**config.mk**
```make
export PLATFORM = asap7
export DESIGN_NAME = mdr_core
export DESIGN_NICKNAME = d
export VERILOG_FILES = /design/src/rtl/mdr_core.sv
export SDC_FILE = /design/constraint.sdc
export NUM_CORES = 1
export LEC_CHECK = 0
export BUFFER_PORTS_ARGS = -buffer_cell BUFx2_ASAP7_75t_R
export CAP_MARGIN = 5
export CORE_MARGIN = 3
export CORE_UTILIZATION = 62
export CORNER = TC
export DETAILED_ROUTE_END_ITERATION = 7
export PLACE_DENSITY = 0.81
export SYNTH_ARGS = -nofsm -noshare
export SYNTH_HDL_FRONTEND = slang
export SYNTH_SLANG_ARGS = --single-unit
```
**constraint.sdc**
```tcl
# times in ps, capacitances in fF
create_clock -name clk -period 510 [get_ports clk]
set_input_delay 102 -clock clk [delete_from_list [all_inputs] [get_ports clk]]
set_output_delay 102 -clock clk [all_outputs]
set_load 10 [all_outputs]
```
**src/rtl/mdr_core.sv**
```systemverilog
// mdr_core: iterative signed multiply / divide / square-root engine.
// One result bit is produced per clock. A one-cycle Ready pulse marks completion,
// and Result/Remainder/Error then hold until the next accepted Start, Flush or reset.
module mdr_core #(
    parameter int WORD_LENGTH = 16
) (
    input  logic                       clk,
    input  logic                       reset,
    input  logic                       Start,
    input  logic                       Flush,
    input  logic [1:0]                 Op,
    input  logic [WORD_LENGTH-1:0]     DataX,
    input  logic [WORD_LENGTH-1:0]     DataY,
    output logic [2*WORD_LENGTH-1:0]   Result,
    output logic [WORD_LENGTH-1:0]     Remainder,
    output logic                       Ready,
    output logic                       Busy,
    output logic                       Error
);

    localparam int W  = WORD_LENGTH;
    localparam int CW = $clog2(W + 1);

    localparam logic [1:0] OP_MULT = 2'b00;
    localparam logic [1:0] OP_DIV  = 2'b01;
    localparam logic [1:0] OP_SQRT = 2'b10;

    localparam logic [CW-1:0] CNT_FULL = CW'(W);
    localparam logic [CW-1:0] CNT_HALF = CW'(W / 2);
    localparam logic [CW-1:0] CNT_ONE  = CW'(1);

    typedef enum logic [2:0] {
        S_IDLE = 3'd0,
        S_LOAD = 3'd1,
        S_CALC = 3'd2,
        S_SIGN = 3'd3,
        S_DONE = 3'd4
    } state_t;

    state_t r_state;
    state_t w_next;

    // Working registers. r_q holds X (later its magnitude / quotient / product low half /
    // radicand shifter), r_b holds Y (later |Y| or the developing square root),
    // r_acc is the running upper product half / partial remainder.
    logic [1:0]     r_op;
    logic [W-1:0]   r_q;
    logic [W-1:0]   r_b;
    logic [W-1:0]   r_acc;
    logic [CW-1:0]  r_cnt;
    logic           r_neg;
    logic           r_xneg;

    logic           w_err;
    logic [W-1:0]   w_absx;
    logic [W-1:0]   w_absy;
    logic [W:0]     w_mul_sum;
    logic [W:0]     w_div_shift;
    logic           w_div_ok;
    logic [W-1:0]   w_div_sub;
    logic [W+1:0]   w_sq_shift;
    logic [W+1:0]   w_sq_trial;
    logic           w_sq_ok;
    logic [W-1:0]   w_sq_sub;
    logic [2*W-1:0] w_prod;
    logic [2*W-1:0] w_quo;
    logic [2*W-1:0] w_res_fin;
    logic [W-1:0]   w_rem_fin;

    // Operand checks and magnitudes; only meaningful while in LOAD (raw operands in r_q/r_b).
    assign w_err  = (r_op == 2'b11)
                  | ((r_op == OP_DIV)  && (r_b == {W{1'b0}}))
                  | ((r_op == OP_SQRT) && r_q[W-1]);
    assign w_absx = r_q[W-1] ? (-r_q) : r_q;
    assign w_absy = r_b[W-1] ? (-r_b) : r_b;

    // Shift-add multiply step: add multiplicand when the current multiplier bit is set.
    assign w_mul_sum = {1'b0, r_acc} + (r_q[0] ? {1'b0, r_b} : {(W+1){1'b0}});

    // Restoring divide step: bring down the next dividend bit and try to subtract |Y|.
    // The partial remainder is always below |Y|, so the W-bit difference is exact.
    assign w_div_shift = {r_acc, r_q[W-1]};
    assign w_div_ok    = (w_div_shift >= {1'b0, r_b});
    assign w_div_sub   = w_div_shift[W-1:0] - r_b;

    // Digit-by-digit root step: bring down two radicand bits, trial value is 4*root+1.
    assign w_sq_shift = {r_acc, r_q[W-1:W-2]};
    assign w_sq_trial = {r_b, 2'b01};
    assign w_sq_ok    = (w_sq_shift >= w_sq_trial);
    assign w_sq_sub   = w_sq_shift[W-1:0] - w_sq_trial[W-1:0];

    assign w_prod = {r_acc, r_q};
    assign w_quo  = {{W{1'b0}}, r_q};

    // Sign correction applied in SIGN: negate product/quotient, remainder follows dividend.
    always_comb begin
        w_res_fin = {(2*W){1'b0}};
        w_rem_fin = {W{1'b0}};
        case (r_op)
            OP_MULT: begin
                w_res_fin = r_neg ? (-w_prod) : w_prod;
                w_rem_fin = {W{1'b0}};
            end
            OP_DIV: begin
                w_res_fin = r_neg ? (-w_quo) : w_quo;
                w_rem_fin = r_xneg ? (-r_acc) : r_acc;
            end
            OP_SQRT: begin
                w_res_fin = {{W{1'b0}}, r_b};
                w_rem_fin = r_acc;
            end
            default: begin
                w_res_fin = {(2*W){1'b0}};
                w_rem_fin = {W{1'b0}};
            end
        endcase
    end

    // Next-state logic; Flush overrides everything and returns to IDLE.
    always_comb begin
        w_next = r_state;
        if (Flush) begin
            w_next = S_IDLE;
        end else begin
            case (r_state)
                S_IDLE: begin
                    if (Start) w_next = S_LOAD;
                    else       w_next = S_IDLE;
                end
                S_LOAD: begin
                    if (w_err) w_next = S_DONE;
                    else       w_next = S_CALC;
                end
                S_CALC: begin
                    if (r_cnt == CNT_ONE) w_next = S_SIGN;
                    else                  w_next = S_CALC;
                end
                S_SIGN:  w_next = S_DONE;
                S_DONE:  w_next = S_IDLE;
                default: w_next = S_IDLE;
            endcase
        end
    end

    // State register with registered Ready (DONE is entered) and Busy (not IDLE).
    always_ff @(posedge clk or negedge reset) begin
        if (!reset) begin
            r_state <= S_IDLE;
            Ready   <= 1'b0;
            Busy    <= 1'b0;
        end else begin
            r_state <= w_next;
            Ready   <= (w_next == S_DONE);
            Busy    <= (w_next != S_IDLE);
        end
    end

    // Datapath: capture, magnitude/setup, one iteration per cycle, sign fix-up and result hold.
    always_ff @(posedge clk or negedge reset) begin
        if (!reset) begin
            r_op      <= 2'b00;
            r_q       <= {W{1'b0}};
            r_b       <= {W{1'b0}};
            r_acc     <= {W{1'b0}};
            r_cnt     <= {CW{1'b0}};
            r_neg     <= 1'b0;
            r_xneg    <= 1'b0;
            Result    <= {(2*W){1'b0}};
            Remainder <= {W{1'b0}};
            Error     <= 1'b0;
        end else if (Flush) begin
            Result    <= {(2*W){1'b0}};
            Remainder <= {W{1'b0}};
            Error     <= 1'b0;
        end else begin
            case (r_state)
                S_IDLE: begin
                    if (Start) begin
                        r_op      <= Op;
                        r_q       <= DataX;
                        r_b       <= DataY;
                        Result    <= {(2*W){1'b0}};
                        Remainder <= {W{1'b0}};
                        Error     <= 1'b0;
                    end
                end
                S_LOAD: begin
                    r_neg  <= r_q[W-1] ^ r_b[W-1];
                    r_xneg <= r_q[W-1];
                    r_q    <= w_absx;
                    r_b    <= (r_op == OP_SQRT) ? {W{1'b0}} : w_absy;
                    r_acc  <= {W{1'b0}};
                    r_cnt  <= (r_op == OP_SQRT) ? CNT_HALF : CNT_FULL;
                    if (w_err) begin
                        Error     <= 1'b1;
                        Result    <= {(2*W){1'b0}};
                        Remainder <= {W{1'b0}};
                    end
                end
                S_CALC: begin
                    r_cnt <= r_cnt - CNT_ONE;
                    case (r_op)
                        OP_MULT: begin
                            r_acc <= w_mul_sum[W:1];
                            r_q   <= {w_mul_sum[0], r_q[W-1:1]};
                        end
                        OP_DIV: begin
                            r_acc <= w_div_ok ? w_div_sub : w_div_shift[W-1:0];
                            r_q   <= {r_q[W-2:0], w_div_ok};
                        end
                        OP_SQRT: begin
                            r_acc <= w_sq_ok ? w_sq_sub : w_sq_shift[W-1:0];
                            r_q   <= {r_q[W-3:0], 2'b00};
                            r_b   <= {r_b[W-2:0], w_sq_ok};
                        end
                        default: begin
                            r_acc <= r_acc;
                        end
                    endcase
                end
                S_SIGN: begin
                    Result    <= w_res_fin;
                    Remainder <= w_rem_fin;
                end
                S_DONE: begin
                    Result <= Result;
                end
                default: begin
                    Result <= Result;
                end
            endcase
        end
    end

endmodule

```
==> impl_metrics.tcl, run 1 <==
set metrics [dict create \
    yosys_most_used_dff "DFFASRHQNx1" \
    grtUsageTotal 0.1030 \
    seq_area_um2 41.70 \
    wl_m3_um 2121 \
    start_util 0.6389 \
    io_pins 89 \
    hold_buffers 0 \
    clock_path_buffers 2 \
    h-tree-depth 3 \
    fin_tns_setup_ps 0 \
    core_area_um2 259.8 \
    cts_buffers 9 \
    gp_congestion 0.6151 \
    drt-initial-drc-count 478 \
    power_density_mw_per_mm2 13930 \
    fin_crit_sh 0.9663 \
    multiInputGateArea_um2 109.6 \
    std_cell_rows 59 \
    die_area_um2 500.0 \
    max_freq_mhz 2029 \
    firstDrtPassIters 4 \
    layout_min_cycle_time_ps 492.8 \
    outcome "complete, no violations" \
    ys_seq_area_frac 0.2512 \
    crit_path_start_kind "flop" \
    setup.worst_path.end_class "flop" \
    p_leak_uw 0.1414 \
    fill_cells 1405 \
    portBuffers 88 \
    grt_pass1_wl_um 6696 \
    yosysWarningCount 1 \
    synth_xor_area_frac 0.1357 \
    async_reset_ff_frac 1.000 \
    critPathKind "flop to flop" \
    grt_max_degree 60 \
    wl_m2_um 1386 \
    drv_slew 0 \
    cts_resized 0 \
    overflow 0 \
    hp-class "primary input to flop" \
    ir_worst_vdd_v 0.005563 \
    clkSinkCount 110 \
    crit_required_ps 578 \
    clockRootBuffer "BUFx4" \
    fin_cells 1589 \
    synth_compound_area_frac 0.3221 \
    synth_seq_cells 110 \
    grt_pass1_vias 11710 \
    die_h_um 22.36 \
    dp_cells 1572 \
    slew_headroom 0.3628 \
    worst_slew_pin_slew_ps 203.9 \
    synth-simple-area-share 0.1843 \
    cts_tree "built" \
    fp.dieW_um 22.36 \
    skew_ps 8.175 \
    rsz0062_at_grt "no" \
    antenna_left 0 \
    syn_area_um2 166.0 \
    cp.arrival_ps 561 \
    num_vias 13940 \
    drc 0 \
    hold_viol 0 \
    clock_latency_ps 75 \
    hpwl_um 3420 \
    m4_length_um 887 \
    nets 1506 \
    clk_pin_slew_ps 38 \
    via_per_inst 8.771 \
    drv_cap 0 \
    postCtsSetupBuffers 0 \
    synth_fa_ha_area_frac 0.01748 \
    antenna_cells 0 \
    routed_wl_um 4526 \
    synth_comb_area_leader "compound AO/OA/AOI/OAI gates" \
    wl_per_cell_um 2.848 \
    finalSetupViolations 0 \
    avgSynthCellArea_um2 0.1270 \
    area_delta_synth_final_pct 8.257 \
    syn_inst 1307 \
    crit_fanout 13 \
    ys_types 49 \
    drive_above_1_share 0.3882 \
]
[final timing paths]
kind,start,to,slack (ps),cells past startpoint
hold / removal,Op[0],r_op[0]$_DFFE_PN0P_,43,2
setup / recovery,r_b[10]$_DFFE_PN0P_,r_acc[10]$_DFFE_PN0P_,17,11
max in group asynchronous,reset,r_acc[12]$_DFFE_PN0P_,315,2
min in group asynchronous,reset,Result[8]$_DFFE_PN0P_,50,1
setup reg to reg,r_b[10]$_DFFE_PN0P_,r_acc[10]$_DFFE_PN0P_,17,11
hold reg to reg,Remainder[4]$_DFFE_PN0P_,Remainder[4]$_DFFE_PN0P_,55,1
[report_power, final]
group / internal, uW / switching, uW / leakage [uW]
combinational: 1020 / 952 / 0.122
sequential: 274 / 113 / 0.0169
clock: 46.6 / 99.7 / 0.00212
[flip-flops by register name, indices dropped and copies added (netlist names)]
register	flops
Result	32
Remainder	16
r_acc	16
r_b	16
r_q	16
r_cnt	5
r_op	2
r_state	2
Busy	1
Error	1
Ready	1
r_neg	1
r_xneg	1
[synthesized netlist by cell type, types with 4 or more instances]
library cell / number / area, um^2
AO21x1: 136 / 11.90
XNOR2x2: 127 / 20.37
INVx1: 123 / 5.380
DFFASRHQNx1: 110 / 41.70
BUFx2: 95 / 6.926
AND2x2: 74 / 6.474
OA21x2: 61 / 6.226
AO32x1: 52 / 6.065
NAND2x1: 51 / 4.461
AND3x1: 50 / 4.374
NOR2x1: 48 / 4.199
AO22x1: 46 / 6.036
OR3x1: 39 / 3.412
OR2x2: 35 / 3.062
AO221x1: 32 / 4.666
OA211x2: 31 / 3.616
OAI22x1: 23 / 3.353
MAJx2: 19 / 2.493
OAI21x1: 17 / 1.983
AOI21x1: 15 / 1.750
AO222x2: 14 / 2.449
BUFx3: 14 / 1.225
AND4x1: 13 / 1.327
OA22x2: 8 / 1.166
XOR2x2: 8 / 1.283
OR4x1: 7 / 0.7144
AND5x1: 5 / 0.5832
AOI22x1: 5 / 0.7290
INVx2: 5 / 0.2916
XNOR2x1: 5 / 0.8748
AOI211x1: 4 / 0.6998
OA31x2: 4 / 0.8748
[through the flow]
step | hold slack (ps) | util | worst slack, ps | area, um^2 | total power [uW]
2_1_floorplan | 55.00 | - | 49.95 | 170.7 | 2098
3_3_place_gp | 57.40 | 0.6837 | 32.32 | 177.6 | 2314
3_5_place_dp | 57.34 | 0.6837 | 24.63 | 177.6 | 2329
4_1_cts | 43.04 | 0.6912 | 16.90 | 179.6 | 2473
5_1_grt | 40.01 | 0.6917 | 9.418 | 179.7 | 2573
6_report | 43.18 | 0.6917 | 17.18 | 179.7 | 2502
[layout make-up]
class | instances | area share
Tie cell | 110 | 0.02678
Timing Repair Buffer | 153 | 0.06970
Sequential cell | 110 | 0.2321
Clock inverter | 6 | 0.004706
Tap cell | 118 | 0.01915
Multi-Input combinational cell | 954 | 0.6099
Inverter | 128 | 0.03156
Clock buffer | 10 | 0.006086
[critical path, cell delays in order (launching register included)]
cell,delay [ps]
DFFASRHQNx1,104
INVx1,59
NAND2x1,29
AO221x1,41
AND4x1,27
OA21x2,26
OR4x1,41
BUFx3,31
AND2x2,31
XNOR2x1,20
AO222x2,43
AO22x1,27
[cells by family after synthesis]
group	after synthesis
DFF	110
buffers and inverters	243
other	1
AOI/OAI and AO/OA	457
and+or+nand+nor	335
adders and majority gates	21
xor gates and xnor gates	140
[cells in the final DEF, fill, tap and decap left out, drive strengths merged, types with 16 or more instances in the layout]
cell type	count
BUF	163
AO21	136
INV	133
XNOR2	132
DFFASRHQN	110
TIEHI	110
AND2	75
OA21	61
AO32	52
NAND2	51
AND3	51
NOR2	49
AO22	46
OR3	39
OR2	36
AO221	32
OA211	31
OAI22	23
MAJ	19
OAI21	17
AOI21	16
AND4	16
[metal layers]
metal	share of wire	track usage
M7	0.00022	0
M6	0.00044	0
M5	0.028	0.01938
M4	0.20	0.04076
M3	0.47	0.2028
M2	0.31	0.2374
(Power assumes the default switching activity.)
==> run 2: changes to the inputs <==
- CELL_PAD_IN_SITES_DETAIL_PLACEMENT: not set -> 0
- CELL_PAD_IN_SITES_GLOBAL_PLACEMENT: not set -> 1
- CORE_UTILIZATION: 62 -> 50
- PLACE_DENSITY: 0.81 -> 0.82
==> run 2 against run 1 <==
Via count fell by 0.93%. Core utilization fell by 13 points. First-iteration DRC count fell by 26%. Critical path depth did not move. Final area rose by 0.64%. Die area rose by 17%. Largest power group unchanged. Worst setup slack improved by 4.0 ps. Critical path type unchanged. Total power rose by 0.90%.
==> impl_metrics.tcl, run 2 (same netlist as run 1, synthesis figures left out) <==
set metrics [dict create \
    hold_buffers 0 \
    crit_required_ps 576 \
    die_area_um2 586.6 \
    fp.dieW_um 24.22 \
    start_util 0.5133 \
    post-place-ws_ps 33.42 \
    drc 0 \
    gp_congestion 0.6009 \
    max_freq_mhz 2046 \
    critPathBufInv 1 \
    pwr-share-seq 0.152 \
    fin_crit_sh 0.9585 \
    rr_worst_depth 11 \
    fin_ws_ps 21.18 \
    clk_pin_slew_ps 36 \
    dp_cells 1594 \
    largest-register "Result" \
    overflow 0 \
    io_pins 89 \
    num_vias 13810 \
    postCtsSetupBuffers 0 \
    antenna_cells 0 \
    crit_path_start_kind "flop" \
    worst_slew_pin_slew_ps 224.9 \
    drv_cap 0 \
    h-tree-depth 3 \
    crit_path_top_delay_cell "DFFASRHQNx1" \
    hpwl_um 3591 \
    crit_fanout 26 \
    power.net_switching_uw 1167 \
    power.internal_uw 1358 \
    cp.arrival_ps 554 \
    layout_min_cycle_time_ps 488.8 \
    drt-initial-drc-count 352 \
    fin_tns_setup_ps 0 \
    cpMostUsedCell "AND3x1" \
    skew_ps 8.341 \
    critPathKind "flop to flop" \
    portBuffers 88 \
    p_clk_frac 0.059 \
    outcome "complete, no violations" \
    rsz0062_at_grt "no" \
    nets 1513 \
    core_area_um2 323.3 \
    power_density_mw_per_mm2 13960 \
    grt_max_degree 76 \
    largest_reg_flops 32 \
    switching_share 0.4621 \
    die_h_um 24.22 \
    r2r_start "r_b[1]$_DFFE_PN0P_" \
    std_cell_rows 66 \
    hp-class "primary input to async pin" \
    reg2reg_to "Result[21]$_DFFE_PN0P_" \
    p_leak_uw 0.1429 \
    routed_wl_um 4720 \
    wl_per_cell_um 2.932 \
    setup.worst_path.end_class "flop" \
    cts_resized 0 \
    cts_buffers 9 \
    cp-startpoint "r_b[1]$_DFFE_PN0P_" \
    ir_worst_vdd_v 0.003638 \
    ff2ff_setup_slack_ps 21 \
    clockRootBuffer "BUFx4" \
    via_per_inst 8.576 \
    clock_path_buffers 2 \
    grtUsageTotal 0.09308 \
    cts_tree "built" \
    area_delta_synth_final_pct 8.951 \
    slew_headroom 0.2972 \
    grt_pass1_wl_um 6943 \
    layout_common_cells "136 x AO21x1, 127 x XNOR2x2, 123 x INVx1, 110 x DFFASRHQNx1, 110 x TIEHIx1" \
    finalSetupViolations 0 \
    cpPeakStageDelay_ps 88 \
    cp_cell_sequence "AND3x4, AND4x1, AND3x1, AND2x2, AND3x1, AND5x1, OAI22x1, NAND2x1, AOI21x1, BUFx6f, AO32x1" \
    drv_slew 0 \
    firstDrtPassIters 4 \
    cpLargestDelayFamily "simple AND/OR/NAND/NOR gates" \
    clkSinkCount 110 \
    antenna_left 0 \
    clock_latency_ps 73 \
    drive_above_1_share 0.3917 \
    hold_viol 0 \
    fin_cells 1610 \
    power_frac_comb 0.788 \
    grt_pass1_vias 11710 \
    final_common_cell "AO21x1" \
]
[run 2: cell count changes in the layout (fill, tap and decap cells not counted)]
cell,change
INVx4,+1
BUFx3,+6
INVx5,-1
BUFx6f,+2
BUFx10,+1
AOI21x1,-1
INVx8,-1
[run 2: area by class of cell]
type,instances,area [um^2]
fill,1829,142.5
multi-input combinational,953,109.5
sequential,110,41.70
timing repair buffer,161,13.34
inverter,128,5.672
tie,110,4.811
tap,132,3.849
clock buffer,11,1.298
clock inverter,5,0.6853
[run 2: per-layer routing]
metal  track usage  vias up  wire length (um)
M2          0.2229     7682              1725
M7        0.001148        -                 6
M1               -     4878                 -
M4         0.03541       93               723
M6               0        2                 0
M5         0.01858        4               126
M3          0.1752     1149              2137
[run 2: power groups by stage]
stage,sequential (uW),clock [uW],combinational [uW]
floorplan,332,0,1770
global placement,389,0,1960
detailed placement,389,0,1970
CTS,382,150,1970
global route,389,157,2060
finish,384,150,1990
[run 2: worst max-delay path by stage]
| stage | end | slack (ps) | depth (start not counted) |
|---|---|---|---|
| floorplan | Result[31]$_DFFE_PN0P_ | 50 | 11 |
| global placement | r_acc[11]$_DFFE_PN0P_ | 35 | 11 |
| detailed placement | r_acc[11]$_DFFE_PN0P_ | 33 | 11 |
| CTS | Result[29]$_DFFE_PN0P_ | 29 | 10 |
| global route | Remainder[5]$_DFFE_PN0P_ | 12 | 11 |
| finish | Result[21]$_DFFE_PN0P_ | 21 | 11 |
[run 2: through the flow]
step,power [uW],utilization,hold WS [ps],instance area (um^2)
3_5_place_dp,2357,0.5532,57.69,178.9
3_3_place_gp,2350,0.5532,57.48,178.9
5_1_grt,2604,0.5593,31.73,180.8
2_1_floorplan,2098,-,55.00,170.7
6_report,2525,0.5593,34.15,180.8
4_1_cts,2504,0.5593,34.11,180.8
==> run 3: changes to the inputs <==
- RECOVER_POWER: not set -> 50
==> run 3 against run 2 <==
The run now ends with slew limit unresolved. Clock-buffer cell count unchanged. Register-to-register slack worse by 2 ps. Maximum frequency fell by 0.50%. Critical path type unchanged. Critical path depth stayed put. Sequential cell count is the same. Cell count stayed put. Non-clock buffer count is the same. Combinational power is essentially flat. Core utilization hardly changed. Final area about the same. Total power about the same.
==> impl_metrics.tcl, run 3 (same netlist as run 1, synthesis figures left out) <==
set metrics [dict create \
    use_m3 0.1752 \
    power_frac_comb 0.788 \
    antenna_left 0 \
    worst_slew_pin_slew_ps 403.0 \
    crit_fanout 26 \
    clock_path_buffers 2 \
    firstDrtPassIters 4 \
    cp-startpoint "r_b[1]$_DFFE_PN0P_" \
    fin_tns_setup_ps 0 \
    cp_cell_sequence "AND3x4, AND4x1, AND3x1, AND2x2, AND3x1, AND5x1, OAI22x1, NAND2x1, AOI21x1, BUFx6f, AO32x1" \
    postCtsSetupBuffers 0 \
    ir_worst_vdd_v 0.003638 \
    drc 0 \
    cp.arrival_ps 557 \
    nets 1513 \
    final_area_um2 180.7 \
    grt_pass1_wl_um 6943 \
    io_pins 89 \
    largest_reg_flops 32 \
    violations "slew limit" \
    layout_min_cycle_time_ps 491.3 \
    m4_length_um 753 \
    hp-class "primary input to flop" \
    cpPeakStageDelay_ps 88 \
    hpwl_um 3591 \
    core_area_um2 323.3 \
    max_freq_mhz 2036 \
    h-tree-depth 3 \
    start_util 0.5133 \
    drt-initial-drc-count 361 \
    p_clk_frac 0.059 \
    m4_usage 0.03541 \
    hold_start "Op[1]" \
    pwr-share-seq 0.152 \
    hold_buffers 0 \
    placed_area_um2 178.9 \
    layout_common_cells "136 x AO21x1, 127 x XNOR2x2, 123 x INVx1, 110 x DFFASRHQNx1, 110 x TIEHIx1" \
    die_area_um2 586.6 \
    power_density_mw_per_mm2 13970 \
    cpMostUsedCell "AND3x1" \
    drive_above_1_share 0.3917 \
    rsz0062_at_grt "no" \
    wl_per_cell_um 2.930 \
    clkSinkCount 110 \
    outcome "finished with violations" \
    cts_resized 0 \
    crit_path_top_delay_cell "DFFASRHQNx1" \
    overflow 0 \
    power.net_switching_uw 1166 \
    use_m2 0.2229 \
    routed_wl_um 4717 \
    via_per_inst 8.567 \
    cts_buffers 9 \
    p_leak_uw 0.1426 \
    critPathKind "flop to flop" \
    portBuffers 88 \
    std_cell_rows 66 \
    drv_cap 0 \
    crit_required_ps 576 \
    drv_slew 76 \
    cts_tree "built" \
    fp.dieW_um 24.22 \
    skew_ps 8.165 \
    die_h_um 24.22 \
    final_common_cell "AO21x1" \
    largest-register "Result" \
    wl_m2_um 1698 \
    switching_share 0.4620 \
    grtUsageTotal 0.09308 \
    grt_max_degree 76 \
    num_vias 13790 \
    wl_m3_um 2131 \
    slew_headroom -0.2594 \
    critPathBufInv 1 \
    grt_pass1_vias 11710 \
    clock_latency_ps 73 \
    area_delta_synth_final_pct 8.881 \
    finalSetupViolations 0 \
    clk_pin_slew_ps 36 \
    busiest_layer "M2" \
    power.internal_uw 1358 \
    crit_path_start_kind "flop" \
    gp_congestion 0.6009 \
    cpLargestDelayFamily "simple AND/OR/NAND/NOR gates" \
    setup.worst_path.end_class "flop" \
    fin_crit_sh 0.9633 \
    antenna_cells 0 \
    hold_viol 0 \
    fin_hold_ws_ps 46.51 \
    clockRootBuffer "BUFx4" \
    r2r_start "r_b[1]$_DFFE_PN0P_" \
]
-- run 3: worst paths after layout --
check	slack, ps	depth (start not counted)	to
max	19	11	Result[21]$_DFFE_PN0P_
min	47	2	r_op[1]$_DFFE_PN0P_
max reg2reg	19	11	Result[21]$_DFFE_PN0P_
min reg2reg	56	1	Remainder[8]$_DFFE_PN0P_
max in group asynchronous	221	2	r_q[1]$_DFFE_PN0P_
min in group asynchronous	49	1	Result[8]$_DFFE_PN0P_
-- run 3: area by class of cell --
cell class	count	area [um^2]
fill	1827	142.6
multi-input combinational	953	109.5
sequential	110	41.70
timing repair buffer	161	13.22
inverter	128	5.672
tie	110	4.811
tap	132	3.849
clock buffer	11	1.298
clock inverter	5	0.6853
-- run 3: metrics by stage --
step                      setup WS [ps]  instances    util  power, uW
final                             18.72       1610  0.5589       2524
after global routing              11.69       1610  0.5589       2604
after floorplan                   49.95       1416       -       2098
after CTS                         29.17       1610  0.5593       2504
after global placement            34.81       1594  0.5532       2350
after detailed placement          33.42       1594  0.5532       2357
-- run 3: power groups by stage --
stage	clock network (uW)	logic (uW)	registers, uW
finish	150	1990	385
CTS	150	1970	382
global placement	0	1960	389
floorplan	0	1770	332
detailed placement	0	1970	389
global route	157	2060	389
-- run 3: per-layer routing --
layer | share of wire | vias to the layer above
M2 | 0.36 | 7662
M4 | 0.16 | 101
M3 | 0.45 | 1148
M6 | 0 | 2
M1 | - | 4878
M5 | 0.027 | 2
M7 | 0.0013 | -
